[src/rtl/spi_arbiter_pkg.sv]
// Shared definitions for the SPI master arbiter: FSM state encoding and byte width.
package spi_arbiter_pkg;

  localparam int BYTE_W = 8;

  typedef enum logic [1:0] {
    IDLE = 2'd0,
    WAIT = 2'd1,
    HOLD = 2'd2
  } arb_state_e;

endpackage

[src/rtl/spi_rr_pick.sv]
// Combinational round-robin pick: first set request at or above rr_ptr, wrapping.
module spi_rr_pick #(
  parameter int NUM_REQ = 4,
  parameter int IDX_W   = $clog2(NUM_REQ)
) (
  input  logic [NUM_REQ-1:0] req,
  input  logic [IDX_W-1:0]   rr_ptr,
  output logic [NUM_REQ-1:0] onehot,
  output logic [IDX_W-1:0]   index,
  output logic               any
);

  // Scan candidates in rotated order; the first hit wins.
  always_comb begin : pick_p
    int               sum_v;
    logic [IDX_W-1:0] cand_v;
    onehot = '0;
    index  = '0;
    any    = 1'b0;
    sum_v  = 0;
    cand_v = '0;
    for (int k = 0; k < NUM_REQ; k++) begin
      sum_v = int'(rr_ptr) + k;
      if (sum_v >= NUM_REQ) begin
        sum_v = sum_v - NUM_REQ;
      end else begin
        sum_v = sum_v;
      end
      cand_v = IDX_W'(sum_v);
      if (!any && req[cand_v]) begin
        any            = 1'b1;
        index          = cand_v;
        onehot[cand_v] = 1'b1;
      end else begin
        any = any;
      end
    end
  end

endmodule

[src/rtl/spi_arbiter.sv]
// Round-robin arbiter sharing one spi_master byte engine; grants are locked per burst.
// Optional watchdog abort enabled by defining SPI_ARB_TIMEOUT_EN.
module spi_arbiter
  import spi_arbiter_pkg::*;
#(
  parameter int NUM_REQ     = 4,
  parameter int TIMEOUT_CYC = 4096
) (
  input  logic                      clk,
  input  logic                      reset_n,
  input  logic [NUM_REQ-1:0]        req,
  input  logic [BYTE_W*NUM_REQ-1:0] req_data,
  input  logic [NUM_REQ-1:0]        req_last,
  output logic [NUM_REQ-1:0]        req_ack,
  output logic [NUM_REQ-1:0]        grant,
  output logic [NUM_REQ-1:0]        rsp_valid,
  output logic [BYTE_W-1:0]         rsp_data,
  output logic                      err,
  output logic                      m_start,
  output logic [BYTE_W-1:0]         m_data,
  input  logic [BYTE_W-1:0]         m_data_out,
  input  logic                      m_done
);

  localparam int IDX_W = $clog2(NUM_REQ);

  arb_state_e         state_r, state_s;
  logic [IDX_W-1:0]   rr_ptr_r, rr_ptr_s;
  logic [IDX_W-1:0]   idx_r, idx_s;
  logic               last_q_r, last_q_s;
  logic [NUM_REQ-1:0] grant_r, grant_s;
  logic [NUM_REQ-1:0] req_ack_r, req_ack_s;
  logic [NUM_REQ-1:0] rsp_valid_r, rsp_valid_s;
  logic [BYTE_W-1:0]  rsp_data_r, rsp_data_s;
  logic               err_r, err_s;
  logic               m_start_r, m_start_s;
  logic [BYTE_W-1:0]  m_data_r, m_data_s;

  logic [NUM_REQ-1:0] pick_onehot_s;
  logic [IDX_W-1:0]   pick_index_s;
  logic               pick_any_s;
  logic               issue_s;
  logic [IDX_W-1:0]   issue_idx_s;
  logic [NUM_REQ-1:0] issue_onehot_s;
  logic               timeout_s;

  function automatic logic [IDX_W-1:0] advance_ptr(input logic [IDX_W-1:0] idx);
    if (idx == IDX_W'(NUM_REQ - 1)) begin
      return '0;
    end else begin
      return idx + IDX_W'(1);
    end
  endfunction

  spi_rr_pick #(
    .NUM_REQ (NUM_REQ),
    .IDX_W   (IDX_W)
  ) u_pick (
    .req    (req),
    .rr_ptr (rr_ptr_r),
    .onehot (pick_onehot_s),
    .index  (pick_index_s),
    .any    (pick_any_s)
  );

`ifdef SPI_ARB_TIMEOUT_EN
  localparam int CNT_W = $clog2(TIMEOUT_CYC + 1);
  logic [CNT_W-1:0] cnt_r;

  assign timeout_s = (cnt_r == CNT_W'(TIMEOUT_CYC - 1));

  // Cycles spent in the current WAIT/HOLD visit; restarts on every state change.
  always_ff @(posedge clk) begin
    if (!reset_n) begin
      cnt_r <= '0;
    end else if (state_s != state_r) begin
      cnt_r <= '0;
    end else if (state_r != IDLE) begin
      cnt_r <= cnt_r + CNT_W'(1);
    end else begin
      cnt_r <= cnt_r;
    end
  end
`else
  logic unused_cfg_s;
  assign unused_cfg_s = (TIMEOUT_CYC > 0);
  assign timeout_s    = 1'b0;
`endif

  // In HOLD the owner is fixed, so the next byte bypasses arbitration.
  assign issue_idx_s    = (state_r == HOLD) ? idx_r   : pick_index_s;
  assign issue_onehot_s = (state_r == HOLD) ? grant_r : pick_onehot_s;

  // Next-state and next-output logic for all registered outputs.
  always_comb begin
    state_s     = state_r;
    rr_ptr_s    = rr_ptr_r;
    idx_s       = idx_r;
    last_q_s    = last_q_r;
    grant_s     = grant_r;
    req_ack_s   = '0;
    rsp_valid_s = '0;
    rsp_data_s  = rsp_data_r;
    err_s       = 1'b0;
    m_start_s   = 1'b0;
    m_data_s    = m_data_r;
    issue_s     = 1'b0;
    case (state_r)
      IDLE: begin
        if (pick_any_s) begin
          issue_s = 1'b1;
        end else begin
          state_s = IDLE;
        end
      end
      WAIT: begin
        if (m_done) begin
          rsp_data_s  = m_data_out;
          rsp_valid_s = grant_r;
          if (last_q_r) begin
            grant_s  = '0;
            rr_ptr_s = advance_ptr(idx_r);
            state_s  = IDLE;
          end else begin
            state_s = HOLD;
          end
        end else if (timeout_s) begin
          err_s    = 1'b1;
          grant_s  = '0;
          rr_ptr_s = advance_ptr(idx_r);
          state_s  = IDLE;
        end else begin
          state_s = WAIT;
        end
      end
      HOLD: begin
        if (req[idx_r]) begin
          issue_s = 1'b1;
        end else if (timeout_s) begin
          err_s    = 1'b1;
          grant_s  = '0;
          rr_ptr_s = advance_ptr(idx_r);
          state_s  = IDLE;
        end else begin
          state_s = HOLD;
        end
      end
      default: begin
        state_s = IDLE;
        grant_s = '0;
      end
    endcase
    if (issue_s) begin
      grant_s   = issue_onehot_s;
      req_ack_s = issue_onehot_s;
      m_start_s = 1'b1;
      m_data_s  = req_data[int'(issue_idx_s)*BYTE_W +: BYTE_W];
      last_q_s  = req_last[issue_idx_s];
      idx_s     = issue_idx_s;
      state_s   = WAIT;
    end else begin
      state_s = state_s;
    end
  end

  // State and output registers.
  always_ff @(posedge clk) begin
    if (!reset_n) begin
      state_r     <= IDLE;
      rr_ptr_r    <= '0;
      idx_r       <= '0;
      last_q_r    <= 1'b0;
      grant_r     <= '0;
      req_ack_r   <= '0;
      rsp_valid_r <= '0;
      rsp_data_r  <= '0;
      err_r       <= 1'b0;
      m_start_r   <= 1'b0;
      m_data_r    <= '0;
    end else begin
      state_r     <= state_s;
      rr_ptr_r    <= rr_ptr_s;
      idx_r       <= idx_s;
      last_q_r    <= last_q_s;
      grant_r     <= grant_s;
      req_ack_r   <= req_ack_s;
      rsp_valid_r <= rsp_valid_s;
      rsp_data_r  <= rsp_data_s;
      err_r       <= err_s;
      m_start_r   <= m_start_s;
      m_data_r    <= m_data_s;
    end
  end

  assign grant     = grant_r;
  assign req_ack   = req_ack_r;
  assign rsp_valid = rsp_valid_r;
  assign rsp_data  = rsp_data_r;
  assign err       = err_r;
  assign m_start   = m_start_r;
  assign m_data    = m_data_r;

endmodule
[config.mk]
export PLATFORM = asap7
export DESIGN_NAME = spi_arbiter
export DESIGN_NICKNAME = d
export VERILOG_FILES = /design/src/rtl/spi_arbiter_pkg.sv /design/src/rtl/spi_rr_pick.sv /design/src/rtl/spi_arbiter.sv
export SDC_FILE = /design/constraint.sdc
export NUM_CORES = 1
export LEC_CHECK = 0
export BUFFER_PORTS_ARGS = -buffer_cell BUFx2_ASAP7_75t_R
export CORE_ASPECT_RATIO = 0.75
export CORE_UTILIZATION = 30
export CORNER = WC
export CTS_BUF_LIST = BUFx4_ASAP7_75t_R
export CTS_CLUSTER_SIZE = 28
export DETAILED_ROUTE_END_ITERATION = 6
export PLACE_DENSITY = 0.57
export SYNTH_ARGS = -nofsm -noshare
export SYNTH_HDL_FRONTEND = slang
export SYNTH_SLANG_ARGS = --single-unit
[constraint.sdc]
# times in ps, capacitances in fF
create_clock -name clk -period 1302 [get_ports clk]
set_input_delay 260.4 -clock clk [delete_from_list [all_inputs] [get_ports clk]]
set_output_delay 260.4 -clock clk [all_outputs]
set_load 1 [all_outputs]
==> impl_summary.txt, run 1 <==
----------------------------------------------------
[Worst setup path]
  Sum of buffers and inverters on the critical path ... 1
  Worst Setup End Kind ... register
  Kind of start point of the critical path ... input pin
  Required time worst endpoint ... between 1000 and 1500 ps
  Family of cells with the greatest summed delay on the critical path ... simple AND/OR/NAND/NOR gates
  Arrival time of the worst setup path ... 822 ps
  Largest driver fanout on the critical path ... 20
  Cell Chain, Critical Path ... BUFx2, OR2x2, OR3x1, AO21x1, AND4x1, NOR2x1, OA21x2, AO222x2
  Largest incremental delay on the critical path ... about 140 ps
  Length in cells of the worst reg-to-reg path ... 7
  WS Path Type ... in2reg
  Cell with the largest stage delay on the worst path ... NOR2x1_ASAP7_75t_R
  Critical path depth ... 8

[Drt]
  Routed wire per std cell ... between 1.5 and 2 µm
  Number of nets with antenna violations after detailed routing ... 0
  Total iterations of the first detailed-routing run ... 3
  Drc violations ... 0
  Total Wirelength ... approximately 700 µm
  Via Count ... approximately 2500
  DRC violation total after the first TritonRoute iteration ... 75
  Via density per instance ... roughly 6.5

[Global route]
  Layer with the highest usage after global routing ... M2
  Via count of the first global-routing pass ... 2481
  Global-route wire length before repair ... about 1100 µm
  Largest net degree at the start of global routing ... 21
  Global Route M4 Usage ... approximately 1.9%
  GR Util M3 ... roughly a tenth
  GRT Overall Usage ... 5.97%
  Global Route M2 Usage ... between 10% and 20%
  Overflow left after global routing ... 0

[Synthesis]
  Adder-cell share of the synthesized area ... 0%
  Most repeated cell in the gate-level netlist after synthesis ... INVx1_ASAP7_75t_R
  Synth Warn # ... 1
  Top cell type by total area after synthesis ... DFFHQNx1_ASAP7_75t_R
  Main area contributors after synthesis ... DFFHQNx1_ASAP7_75t_R, AO21x1_ASAP7_75t_R, OA211x2_ASAP7_75t_R
  Xor-xnor portion of the synthesized cell area ... less than 1%
  Most common library cells after synthesis ... INVx1_ASAP7_75t_R, DFFHQNx1_ASAP7_75t_R, AO21x1_ASAP7_75t_R, BUFx2_ASAP7_75t_R, OA21x2_ASAP7_75t_R
  Sequential fraction of the synthesis area ... approximately 34%
  Basic-gate share of the synthesized area counting and, or, nand and nor cells ... 19.1%
  Proportion of netlist area held by the largest area contributor ... between 30% and 40%
  Number of register bits inferred by synthesis ... 36
  Share of flip-flops with an asynchronous set or reset after synthesis ... 0%
  Post-synthesis instance area ... just over 30 µm²
  Main flop type after synthesis ... DFFHQNx1_ASAP7_75t_R
  Number of distinct library cell variants in the gate-level netlist after synthesis ... 29
  Average instance area after synthesis ... 0.117 µm²
  Combinational family with the most area after synthesis ... compound AO/OA/AOI/OAI gates
  Synthesized instance count ... 266
  Synthesized-area fraction occupied by ao, oa, aoi and oai cells ... 31.9%
  Post-synthesis net count ... 317

[Clock network]
  Number of buffers inserted during clock tree synthesis ... 5
  Clock latency on the worst-skew pair ... between 70 and 80 ps
  Maximum clock path buffer count ... 2
  Number of buffers inserted by post-CTS setup repair ... 0
  Post-cts hold buffer count ... 0
  TritonCTS clock tree ... built
  CTS Sinks ... 36
  Clk Tree Root Cell ... BUFx4_ASAP7_75t_R
  CTS HTree Levels ... 2
  Post-cts repair resize count ... 0
  Clock-pin slew reported for the worst setup and hold paths after clock tree synthesis ... ~33 ps

[Placed design]
  Post-Place Cells ... roughly 380
  PortBufs ... just under 80
  DP Area ... approximately 36 µm²
  Final GP Congestion ... between 0.5 and 0.6
  DP Wirelength ... 549 µm

[Timing]
  Final clock skew ... between 3 and 4 ps
  RSZ-0062 raised after global routing ... false
  Final-report hold violation count ... 0
  Minimum period implied by the final worst setup slack ... 747 ps
  Tightest slew margin relative to the limit ... 33.4%
  Total negative setup slack ... 0 ps
  Slew at the pin closest to its max-slew limit ... about 210 ps
  Maximum operating frequency ... 1.34 GHz
  Portion of the clock cycle consumed by the worst path in the final layout ... between 50% and 60%
  Max-slew violation total from the final report ... 0
  Total of endpoints with negative setup slack in the final report ... 0

[Power]
  Cell Pwr Density ... 1830 mW/mm²
  Leakage power ... 453 nW
  Final Total Pwr ... between 0.06 and 0.07 mW
  Worst supply voltage drop on vdd ... between 400 and 500 µV

[Job]
  Max-cap check violation count ... 0

[Final layout]
  Layout area overhead ... 18.6%
  Count of nets after finishing ... 372
  Antenna cell count ... 0
  Non-Filler Instances ... just under 400
  Share of post-route cells with drive strength above 1 ... approximately 50%
  Finished layout cell area ... ~37 µm²

[Floorplan]
  Ports placed on the boundary ... 81
  Core area ... between 100 and 150 µm²
  Die ar. ... ~150 µm²
  Cell Rows ... 32
  Die span in y ... between 10 and 15 µm
  Die Wd ... ~14 µm
  Initial core utilization ... a little under a third

[Min path]
  Path category of the worst min-delay check ... reg2reg
  Worst Hold Depth ... 2

[Status]
  Result of the run ... finished, final reports clean

----------------------------------------------------
==> sequential cells by signal (all words and copies together), names as in the netlist <==
register	count
grant	4
idx_r	2
last_q_r	1
m_data	8
m_start	1
req_ack	4
rr_ptr_r	2
rsp_data	8
rsp_valid	4
state_r	2
==> stage by stage <==
stage          hold WS, ps  worst slack [ps]  utilization (%)
6_report               103               555             36.5
5_1_grt                109               522             36.5
4_1_cts                104               556             36.5
3_5_place_dp           106               468             35.8
3_3_place_gp           107               474             35.8
2_1_floorplan          105               628                -
==> path summary, 6_finish.rpt <==
| check | start | end | slack (ps) |
|---|---|---|---|
| hold / removal | grant[3] | rsp_valid[3] | 103 |
| setup / recovery | req[3] | m_data[4] | 555 |
| hold reg to reg | grant[3] | rsp_valid[3] | 103 |
| setup reg to reg | rr_ptr_r[1] | m_data[4] | 557 |
==> routing by layer <==
metal	share of wire, %	wire [µm]
M2	45	315
M3	38	271
M4	7.5	53
M5	8.9	63
M6	0	0
M7	0	0
==> cells in the final DEF (no fill, tap or decap), types with 6 or more instances in the layout <==
master,synthesis,final
AO222x2_ASAP7_75t_R,9,9
AND3x1_ASAP7_75t_R,11,11
NAND2x1_ASAP7_75t_R,9,9
NOR2x1_ASAP7_75t_R,11,11
OA21x2_ASAP7_75t_R,21,21
DFFHQNx1_ASAP7_75t_R,36,36
BUFx4_ASAP7_75t_R,0,6
OA211x2_ASAP7_75t_R,20,20
BUFx2_ASAP7_75t_R,24,79
INVx1_ASAP7_75t_R,41,41
AO21x1_ASAP7_75t_R,30,30
OR2x2_ASAP7_75t_R,13,13
AND2x2_ASAP7_75t_R,7,7
OR3x1_ASAP7_75t_R,8,8
==> worst register-to-register path, stage by stage, from the launching register on <==
cell	delay (ps)
DFFHQNx1_ASAP7_75t_R	144
INVx1_ASAP7_75t_R	95
AO21x1_ASAP7_75t_R	47
AO221x1_ASAP7_75t_R	47
AND4x1_ASAP7_75t_R	137
NOR2x1_ASAP7_75t_R	143
OA21x2_ASAP7_75t_R	69
AO222x2_ASAP7_75t_R	61
==> layout make-up <==
cell class / count / area [µm²]
flip-flops and latches: 36 / 10.5
repair buffers: 79 / 5.76
tie cells: 1 / 0.0437
fillers: 512 / 64.0
well taps: 64 / 1.87
clock buffers: 6 / 0.612
clock inverters: 2 / 0.131
inverters: 42 / 1.88
multi-input cells: 156 / 16.0
==> power by group <==
group	switching (mW)	internal, mW
sequential	0.00154	0.0296
combinational	0.00896	0.0111
clock	0.00862	0.00690
==> cells by family after synthesis <==
kind of cell,Yosys count
AOI/OAI and AO/OA,89
and+or+nand+nor,66
buffers and inverters,73
other,1
DFF,36
xor gates and xnor gates,1
No activity file was read; power rests on OpenSTA's default activity.
==> run 2, diff against run 1 <==
Settings changed: PLACE_DENSITY 0.57 to 0.59.
Clock period 1302 ps to 600 ps, I/O delays scaled along.
==> run 2 against run 1 <==
  * Register-to-register slack lost 500 ps
  * Die area is the same
  * Clock skew grew 1.2 ps
  * Worst hold slack improved by 0.54 ps
  * Wire length is 0.57% lower
  * Power is 120% higher
  * Via count increased by 2.3%
  * Count of clock-buffer cells in the layout fell by 1
  * Sequential power up 120%
  * Final area is 0.99% higher
  * Largest cell class unchanged
  * Largest power group unchanged
==> impl_summary.txt, run 2 (synthesis gave the netlist of run 1 again) <==
----------------------------------------------------
[Worst setup path]
  Beginning of the worst register-to-register path ... rr_ptr_r[1]
  Kind of start point of the critical path ... register
  WS Path Type ... reg2reg
  Cell with the largest stage delay on the worst path ... DFFHQNx1_ASAP7_75t_R
  Largest incremental delay on the critical path ... 117 ps (-25 ps)
  Arrival time of the worst setup path ... 618 ps (-204 ps)
  Reg-to-reg setup timing slack ... 58 ps (-499 ps)
  Cell Chain, Critical Path ... INVx1, AO21x1, AO221x1, AND4x1, NOR2x1, OA21x2, AO222x2
  Family of cells with the greatest summed delay on the critical path ... compound AO/OA/AOI/OAI gates
  Length in cells of the worst reg-to-reg path ... 7 (unchanged)
  Largest driver fanout on the critical path ... 18 (-10%)
  Worst Setup End Kind ... register
  Required time worst endpoint ... 676 ps (-700 ps)
  Worst reg2reg endpoint ... m_data[4]
  Sum of buffers and inverters on the critical path ... 1 (unchanged)

[Drt]
  Routed wire per std cell ... 1.79 µm (-1.8%)
  Number of nets with antenna violations after detailed routing ... 0 (unchanged)
  Via Count ... 2569 (+2.3%)
  Drc violations ... 0 (unchanged)
  Via density per instance ... 6.57 (+0.96%)
  Total iterations of the first detailed-routing run ... 4 (+1)
  DRC violation total after the first TritonRoute iteration ... 50 (-33%)
  Total Wirelength ... 700 µm (-0.57%)

[Clock network]
  TritonCTS clock tree ... built
  Maximum clock path buffer count ... 2 (unchanged)
  Clock-pin slew reported for the worst setup and hold paths after clock tree synthesis ... 35 ps (+2 ps)
  Number of buffers inserted by post-CTS setup repair ... 0 (unchanged)
  Clock latency on the worst-skew pair ... 79 ps (about the same)
  Post-cts repair resize count ... 0 (unchanged)
  Number of buffers inserted during clock tree synthesis ... 5 (unchanged)
  CTS Sinks ... 36 (unchanged)
  CTS HTree Levels ... 2 (unchanged)
  Clk Tree Root Cell ... BUFx4_ASAP7_75t_R
  Post-cts hold buffer count ... 0 (unchanged)

[Global route]
  Overflow left after global routing ... 0 (unchanged)
  Largest net degree at the start of global routing ... 21 (unchanged)
  GRT Overall Usage ... 5.96% (-0.018 points)
  Via count of the first global-routing pass ... 2421 (-2.4%)
  Global-route wire length before repair ... 1130 µm (+0.36%)

[Placed design]
  Final GP Congestion ... 0.539 (+2.8%)
  DP Wirelength ... 561 µm (+2.1%)
  PortBufs ... 79 (unchanged)
  Pre-CTS setup slack ... 53.2 ps (-415 ps)
  Post-Place Cells ... 383 (+1.3%)

[Timing]
  Total negative setup slack ... 0 ps (unchanged)
  Max-slew violation total from the final report ... 0 (unchanged)
  Slew at the pin closest to its max-slew limit ... 178 ps (-34.9 ps)
  RSZ-0062 raised after global routing ... false
  Minimum period implied by the final worst setup slack ... 542 ps
  Fin worst setup slack ... 57.9 ps (-497 ps)
  Worst hold-check slack ... 104 ps (+0.535 ps)
  Tightest slew margin relative to the limit ... 44.4% (+11 points)
  Final clock skew ... 5.02 ps (+1.17 ps)
  Maximum operating frequency ... 1.84 GHz
  Portion of the clock cycle consumed by the worst path in the final layout ... about nine tenths
  Final-report hold violation count ... 0 (unchanged)
  Total of endpoints with negative setup slack in the final report ... 0 (unchanged)

[Final layout]
  Register Area ... 10.5 µm² (unchanged)
  Count of nets after finishing ... 377 (+1.3%)
  Layout area overhead ... 19.8%
  Final Core Density ... 36.9% (+0.36 points)
  Count of filler cells inserted in the layout ... 511 (-0.20%)
  Area of the multi-input gates ... 16.0 µm² (unchanged)
  Antenna cell count ... 0 (unchanged)
  Share of post-route cells with drive strength above 1 ... 52.0% (+0.75 points)
  Commonest non-fill, non-tap cells in the layout ... BUFx2_ASAP7_75t_R, INVx1_ASAP7_75t_R, DFFHQNx1_ASAP7_75t_R
  Most common cell after layout, fill and taps aside ... BUFx2_ASAP7_75t_R
  Non-Filler Instances ... 391 (+1.3%)

[Min path]
  Worst Min Path Start ... reset_n
  Worst Hold Depth ... 2 (unchanged)
  Path category of the worst min-delay check ... in2reg
  Hold-critical path endpoint ... state_r[1]

[Floorplan]
  Die ar. ... 148 µm² (unchanged)
  Die Wd ... 13.7 µm (unchanged)
  Die span in y ... 10.8 µm (unchanged)
  Ports placed on the boundary ... 81 (unchanged)
  Cell Rows ... 32 (unchanged)
  Core area ... 101 µm² (unchanged)
  Initial core utilization ... 30.8% (unchanged)

[Job]
  Max-cap check violation count ... 0 (unchanged)

[Power]
  Leakage power ... 460 nW (+1.6%)
  Cell Pwr Density ... 3900 mW/mm² (+110%)
  Worst supply voltage drop on vdd ... 1010 µV (+130%)

[Status]
  Result of the run ... finished, final reports clean

----------------------------------------------------
-- run 2: changes by cell type in the layout (fill, tap and decap cells not counted) --
cell               change
BUFx3_ASAP7_75t_R      +1
BUFx4_ASAP7_75t_R      -1
INVx4_ASAP7_75t_R      +1
BUFx2_ASAP7_75t_R      +4
-- run 2: worst max path at each step --
stage                start         to  cells past startpoint
6_report       rr_ptr_r[1]  m_data[4]                      7
5_1_grt        rr_ptr_r[1]  m_data[4]                      7
4_1_cts        rr_ptr_r[1]  m_data[4]                      7
3_5_place_dp        req[3]  m_data[4]                      8
3_3_place_gp        req[3]  m_data[4]                      8
2_1_floorplan       req[3]  m_data[4]                      9
-- run 2: layout make-up --
cell class / count / area share [%]
tap: 64 / 5.02
clock inverter: 3 / 0.589
clock buffer: 5 / 1.37
sequential: 36 / 28.3
inverter: 42 / 5.06
timing repair buffer: 84 / 16.5
multi-input combinational: 156 / 43.1
tie: 1 / 0.118
-- run 2: per-stage QoR --
stage / cell area, µm² / total power [mW]
after CTS: 37.1 / 0.146
after global placement: 36.4 / 0.115
final: 37.1 / 0.145
after global routing: 37.1 / 0.151
after floorplan: 31.0 / 0.105
after detailed placement: 36.4 / 0.114
-- run 2: worst reg2reg max path, stage delays in order (launching register included) --
cell and delay (ps):
DFFHQNx1_ASAP7_75t_R 117, INVx1_ASAP7_75t_R 72, AO21x1_ASAP7_75t_R 47, AO221x1_ASAP7_75t_R 48, AND4x1_ASAP7_75t_R 56, NOR2x1_ASAP7_75t_R 75, OA21x2_ASAP7_75t_R 64, AO222x2_ASAP7_75t_R 60
-- run 2: report_power, final --
group | total (mW) | leakage (nW) | switching (mW) | internal (mW)
registers | 0.0674 | 96.8 | 0.00313 | 0.0642
logic | 0.0448 | 352 | 0.0198 | 0.0246
clock network | 0.0328 | 11.4 | 0.0195 | 0.0133
total | 0.145 | 460 | 0.0424 | 0.102
-- run 2: metal layers --
layer | track usage, % | vias to the layer above | wire [µm]
M7 | 0 | - | 0
M6 | 0 | 0 | 1
M5 | 3.11 | 2 | 48
M4 | 2.03 | 68 | 61
M3 | 9.81 | 165 | 276
M2 | 14.4 | 1317 | 314
M1 | - | 1017 | -
==> run 3, diff against run 2 <==
Settings changed: ABC_AREA set to 1, PLACE_DENSITY 0.59 to 0.58.
==> run 3 against run 2 <==
  * Die area is 21% higher
  * Cell count up 26%
  * Combinational power grew 87%
  * Clock skew is essentially flat
  * Critical path type unchanged
  * Highest routed layer is now M5
  * Synthesized cell count is 29% higher
  * Critical path depth up 6
  * Final area grew 24%
==> impl_summary.txt, run 3 <==
----------------------------------------------------
[Min path]
  Worst Min Path Start ... m_data_out[3]
  Path category of the worst min-delay check ... in2reg
  Hold-critical path endpoint ... rsp_data[3]
  Worst Hold Depth ... 2 (unchanged)

[Drt]
  M4 wirelength from detailed routing ... 94 µm (+54%)
  Via Count ... 2872 (+12%)
  Total Wirelength ... 793 µm (+13%)
  Total iterations of the first detailed-routing run ... 2 (-2)
  Routed wire length on M3 ... 317 µm (+15%)
  Routed length on M2 ... 343 µm (+9.2%)
  Via density per instance ... 5.81 (-12%)
  Drc violations ... 0 (unchanged)
  Routed wire per std cell ... 1.61 µm (-10%)
  DRC violation total after the first TritonRoute iteration ... 59 (+18%)
  Number of nets with antenna violations after detailed routing ... 0 (unchanged)

[Global route]
  Global Route M2 Usage ... 13.5% (-0.94 points)
  Layer with the highest usage after global routing ... M2
  Largest net degree at the start of global routing ... 20 (-4.8%)
  Via count of the first global-routing pass ... 2914 (+20%)
  Global Route M4 Usage ... 3.01% (+0.98 points)
  GR Util M3 ... 9.41% (-0.41 points)
  GRT Overall Usage ... 5.65% (-0.30 points)
  Overflow left after global routing ... 0 (unchanged)
  Global-route wire length before repair ... 1300 µm (+16%)

[Placed design]
  PortBufs ... 79 (unchanged)
  DP Wirelength ... 647 µm (+15%)
  Final GP Congestion ... 0.542 (+0.67%)

[Floorplan]
  Cell Rows ... 36 (+13%)
  Initial core utilization ... 30.6% (-0.18 points)
  Die span in y ... 11.9 µm (+9.7%)
  Die Wd ... 15.1 µm (+10%)
  Core area ... 127 µm² (+26%)
  Ports placed on the boundary ... 81 (unchanged)
  Die ar. ... 180 µm² (+21%)

[Timing]
  Portion of the clock cycle consumed by the worst path in the final layout ... 94.6% (+4.3 points)
  Tightest slew margin relative to the limit ... 46.5% (+2.2 points)
  Final clock skew ... 5.07 ps (+0.0490 ps)
  Total negative setup slack ... 0 ps (unchanged)
  RSZ-0062 raised after global routing ... false
  Maximum operating frequency ... 1.76 GHz (-4.5%)
  Total of endpoints with negative setup slack in the final report ... 0 (unchanged)
  Max-slew violation total from the final report ... 0 (unchanged)
  Minimum period implied by the final worst setup slack ... 568 ps (+25.7 ps)
  Slew at the pin closest to its max-slew limit ... 171 ps (-6.97 ps)
  Final-report hold violation count ... 0 (unchanged)

[Clock network]
  Clock-pin slew reported for the worst setup and hold paths after clock tree synthesis ... 34 ps (about the same)
  CTS Sinks ... 36 (unchanged)
  Post-cts repair resize count ... 0 (unchanged)
  Number of buffers inserted by post-CTS setup repair ... 0 (unchanged)
  TritonCTS clock tree ... built
  Clock latency on the worst-skew pair ... 81 ps (+2 ps)
  Clk Tree Root Cell ... BUFx4_ASAP7_75t_R
  Number of buffers inserted during clock tree synthesis ... 5 (unchanged)
  Maximum clock path buffer count ... 2 (unchanged)
  CTS HTree Levels ... 2 (unchanged)
  Post-cts hold buffer count ... 0 (unchanged)

[Synthesis]
  Basic-gate share of the synthesized area counting and, or, nand and nor cells ... 29.6% (+10 points)
  Main area contributors after synthesis ... DFFHQNx1_ASAP7_75t_R, OAI21x1_ASAP7_75t_R, NAND2x1_ASAP7_75t_R
  Number of register bits inferred by synthesis ... 36 (unchanged)
  Synthesized instance count ... 343 (+29%)
  Average instance area after synthesis ... 0.113 µm² (-2.8%)
  Share of flip-flops with an asynchronous set or reset after synthesis ... 0% (unchanged)
  Top cell type by total area after synthesis ... DFFHQNx1_ASAP7_75t_R
  Most repeated cell in the gate-level netlist after synthesis ... INVx1_ASAP7_75t_R
  Xor-xnor portion of the synthesized cell area ... 1.24% (+0.72 points)
  Most common library cells after synthesis ... INVx1_ASAP7_75t_R, OAI21x1_ASAP7_75t_R, DFFHQNx1_ASAP7_75t_R, NAND2x1_ASAP7_75t_R, NOR2x1_ASAP7_75t_R
  Synth Warn # ... 1 (unchanged)
  Sequential fraction of the synthesis area ... 27.0% (-6.8 points)
  Post-synthesis instance area ... 38.9 µm² (+25%)
  Post-synthesis net count ... 394 (+24%)
  Adder-cell share of the synthesized area ... 0% (unchanged)
  Number of distinct library cell variants in the gate-level netlist after synthesis ... 31 (+6.9%)
  Synthesized-area fraction occupied by ao, oa, aoi and oai cells ... 29.0% (-2.9 points)
  Proportion of netlist area held by the largest area contributor ... 27.0% (-6.8 points)
  Combinational family with the most area after synthesis ... simple AND/OR/NAND/NOR gates
  Main flop type after synthesis ... DFFHQNx1_ASAP7_75t_R

[Worst setup path]
  Length in cells of the worst reg-to-reg path ... 13 (+6)
  Worst Setup End Kind ... register
  Reg-to-reg setup timing slack ... 32 ps (-26 ps)
  Arrival time of the worst setup path ... 628 ps (+10 ps)
  Required time worst endpoint ... 661 ps (-15 ps)
  Kind of start point of the critical path ... register
  Worst reg2reg endpoint ... m_data[6]
  WS Path Type ... reg2reg
  Beginning of the worst register-to-register path ... rr_ptr_r[0]
  Largest driver fanout on the critical path ... 19 (+1)

[Final layout]
  Count of nets after finishing ... 472 (+25%)
  Layout area overhead ... 18.5%
  Commonest non-fill, non-tap cells in the layout ... BUFx2_ASAP7_75t_R, INVx1_ASAP7_75t_R, OAI21x1_ASAP7_75t_R
  Antenna cell count ... 0 (unchanged)
  Most common cell after layout, fill and taps aside ... BUFx2_ASAP7_75t_R
  Count of filler cells inserted in the layout ... 638 (+25%)
  Share of post-route cells with drive strength above 1 ... 37.4% (-15 points)

[Power]
  Final Total Pwr ... 0.188 mW (+29%)
  Leakage power ... 555 nW (+21%)
  Worst supply voltage drop on vdd ... 1060 µV (+5.3%)
  Cell Pwr Density ... 4080 mW/mm² (+4.4%)

[Job]
  Max-cap check violation count ... 0 (unchanged)

[Status]
  Result of the run ... finished, final reports clean

----------------------------------------------------
[run 3: cell types whose count changed in the layout (fill, tap and decap cells not counted), sizes merged, moves of 18 or more]
cell / previous run / this run
INV: 45 / 69
AO21: 33 / 4
OA211: 20 / 2
OAI21: 1 / 57
NOR2: 11 / 37
NAND2: 10 / 40
AND2: 7 / 27
[run 3: logic make-up after synthesis]
logic type,count (synthesis)
buffers and inverters,81
XOR/XNOR,3
flip-flops,36
other,1
AND/OR/NAND/NOR,124
AO/OA/AOI/OAI,98
[run 3: area by class of cell]
cell class              instances  area [µm²]  share of cell area [%]
flip-flops and latches         36        10.5                    22.8
inverters                      66        3.00                    6.53
clock buffers                   5       0.510                    1.11
repair buffers                 86        6.40                    13.9
clock inverters                 3       0.219                   0.475
tie cells                       1      0.0437                  0.0950
multi-input cells             225        23.3                    50.5
well taps                      72        2.10                    4.56
[run 3: worst max-delay path by stage]
| stage | startpoint | end | cells after the start |
|---|---|---|---|
| 2_1_floorplan | rr_ptr_r[0] | m_data[6] | 13 |
| 3_3_place_gp | rr_ptr_r[0] | m_data[4] | 13 |
| 3_5_place_dp | rr_ptr_r[0] | m_data[5] | 13 |
| 4_1_cts | rr_ptr_r[0] | m_data[5] | 13 |
| 5_1_grt | rr_ptr_r[0] | m_data[5] | 13 |
| 6_report | rr_ptr_r[0] | m_data[6] | 13 |
[run 3: per-stage QoR]
step	worst slack (ps)	util [%]	hold WS, ps	cell area [µm²]	cells
3_5_place_dp	35.4	35.7	77.0	45.3	486
3_3_place_gp	42.8	35.7	75.0	45.3	486
4_1_cts	32.9	36.2	69.8	46.0	494
5_1_grt	8.84	36.2	65.8	46.0	494
6_report	32.1	36.2	72.1	46.0	494
2_1_floorplan	102	-	73.3	38.9	343
[run 3: worst max-delay path, cell delays in order, from the launching register on]
cell and delay (ps):
DFFHQNx1_ASAP7_75t_R 84, BUFx6f_ASAP7_75t_R 49, INVx6_ASAP7_75t_R 34, NAND2x1_ASAP7_75t_R 27, AOI21x1_ASAP7_75t_R 43, NOR2x2_ASAP7_75t_R 54, AND2x2_ASAP7_75t_R 50, INVx2_ASAP7_75t_R 16
AOI21x1_ASAP7_75t_R 17, AOI21x1_ASAP7_75t_R 20, BUFx3_ASAP7_75t_R 57, AND2x2_ASAP7_75t_R 48, NOR2x1_ASAP7_75t_R 18, OAI21x1_ASAP7_75t_R 19
[run 3: power by group]
group | switching [mW] | internal, mW | leakage, nW
registers | 0.00336 | 0.0670 | 96.9
clock network | 0.0201 | 0.0134 | 11.4
logic | 0.0480 | 0.0353 | 447
[run 3: routing by layer]
metal,vias to the layer above,part of all wire (%)
M3,162,40
M1,1230,-
M5,0,4.7
M4,40,12
M7,-,0
M6,0,0
M2,1440,43
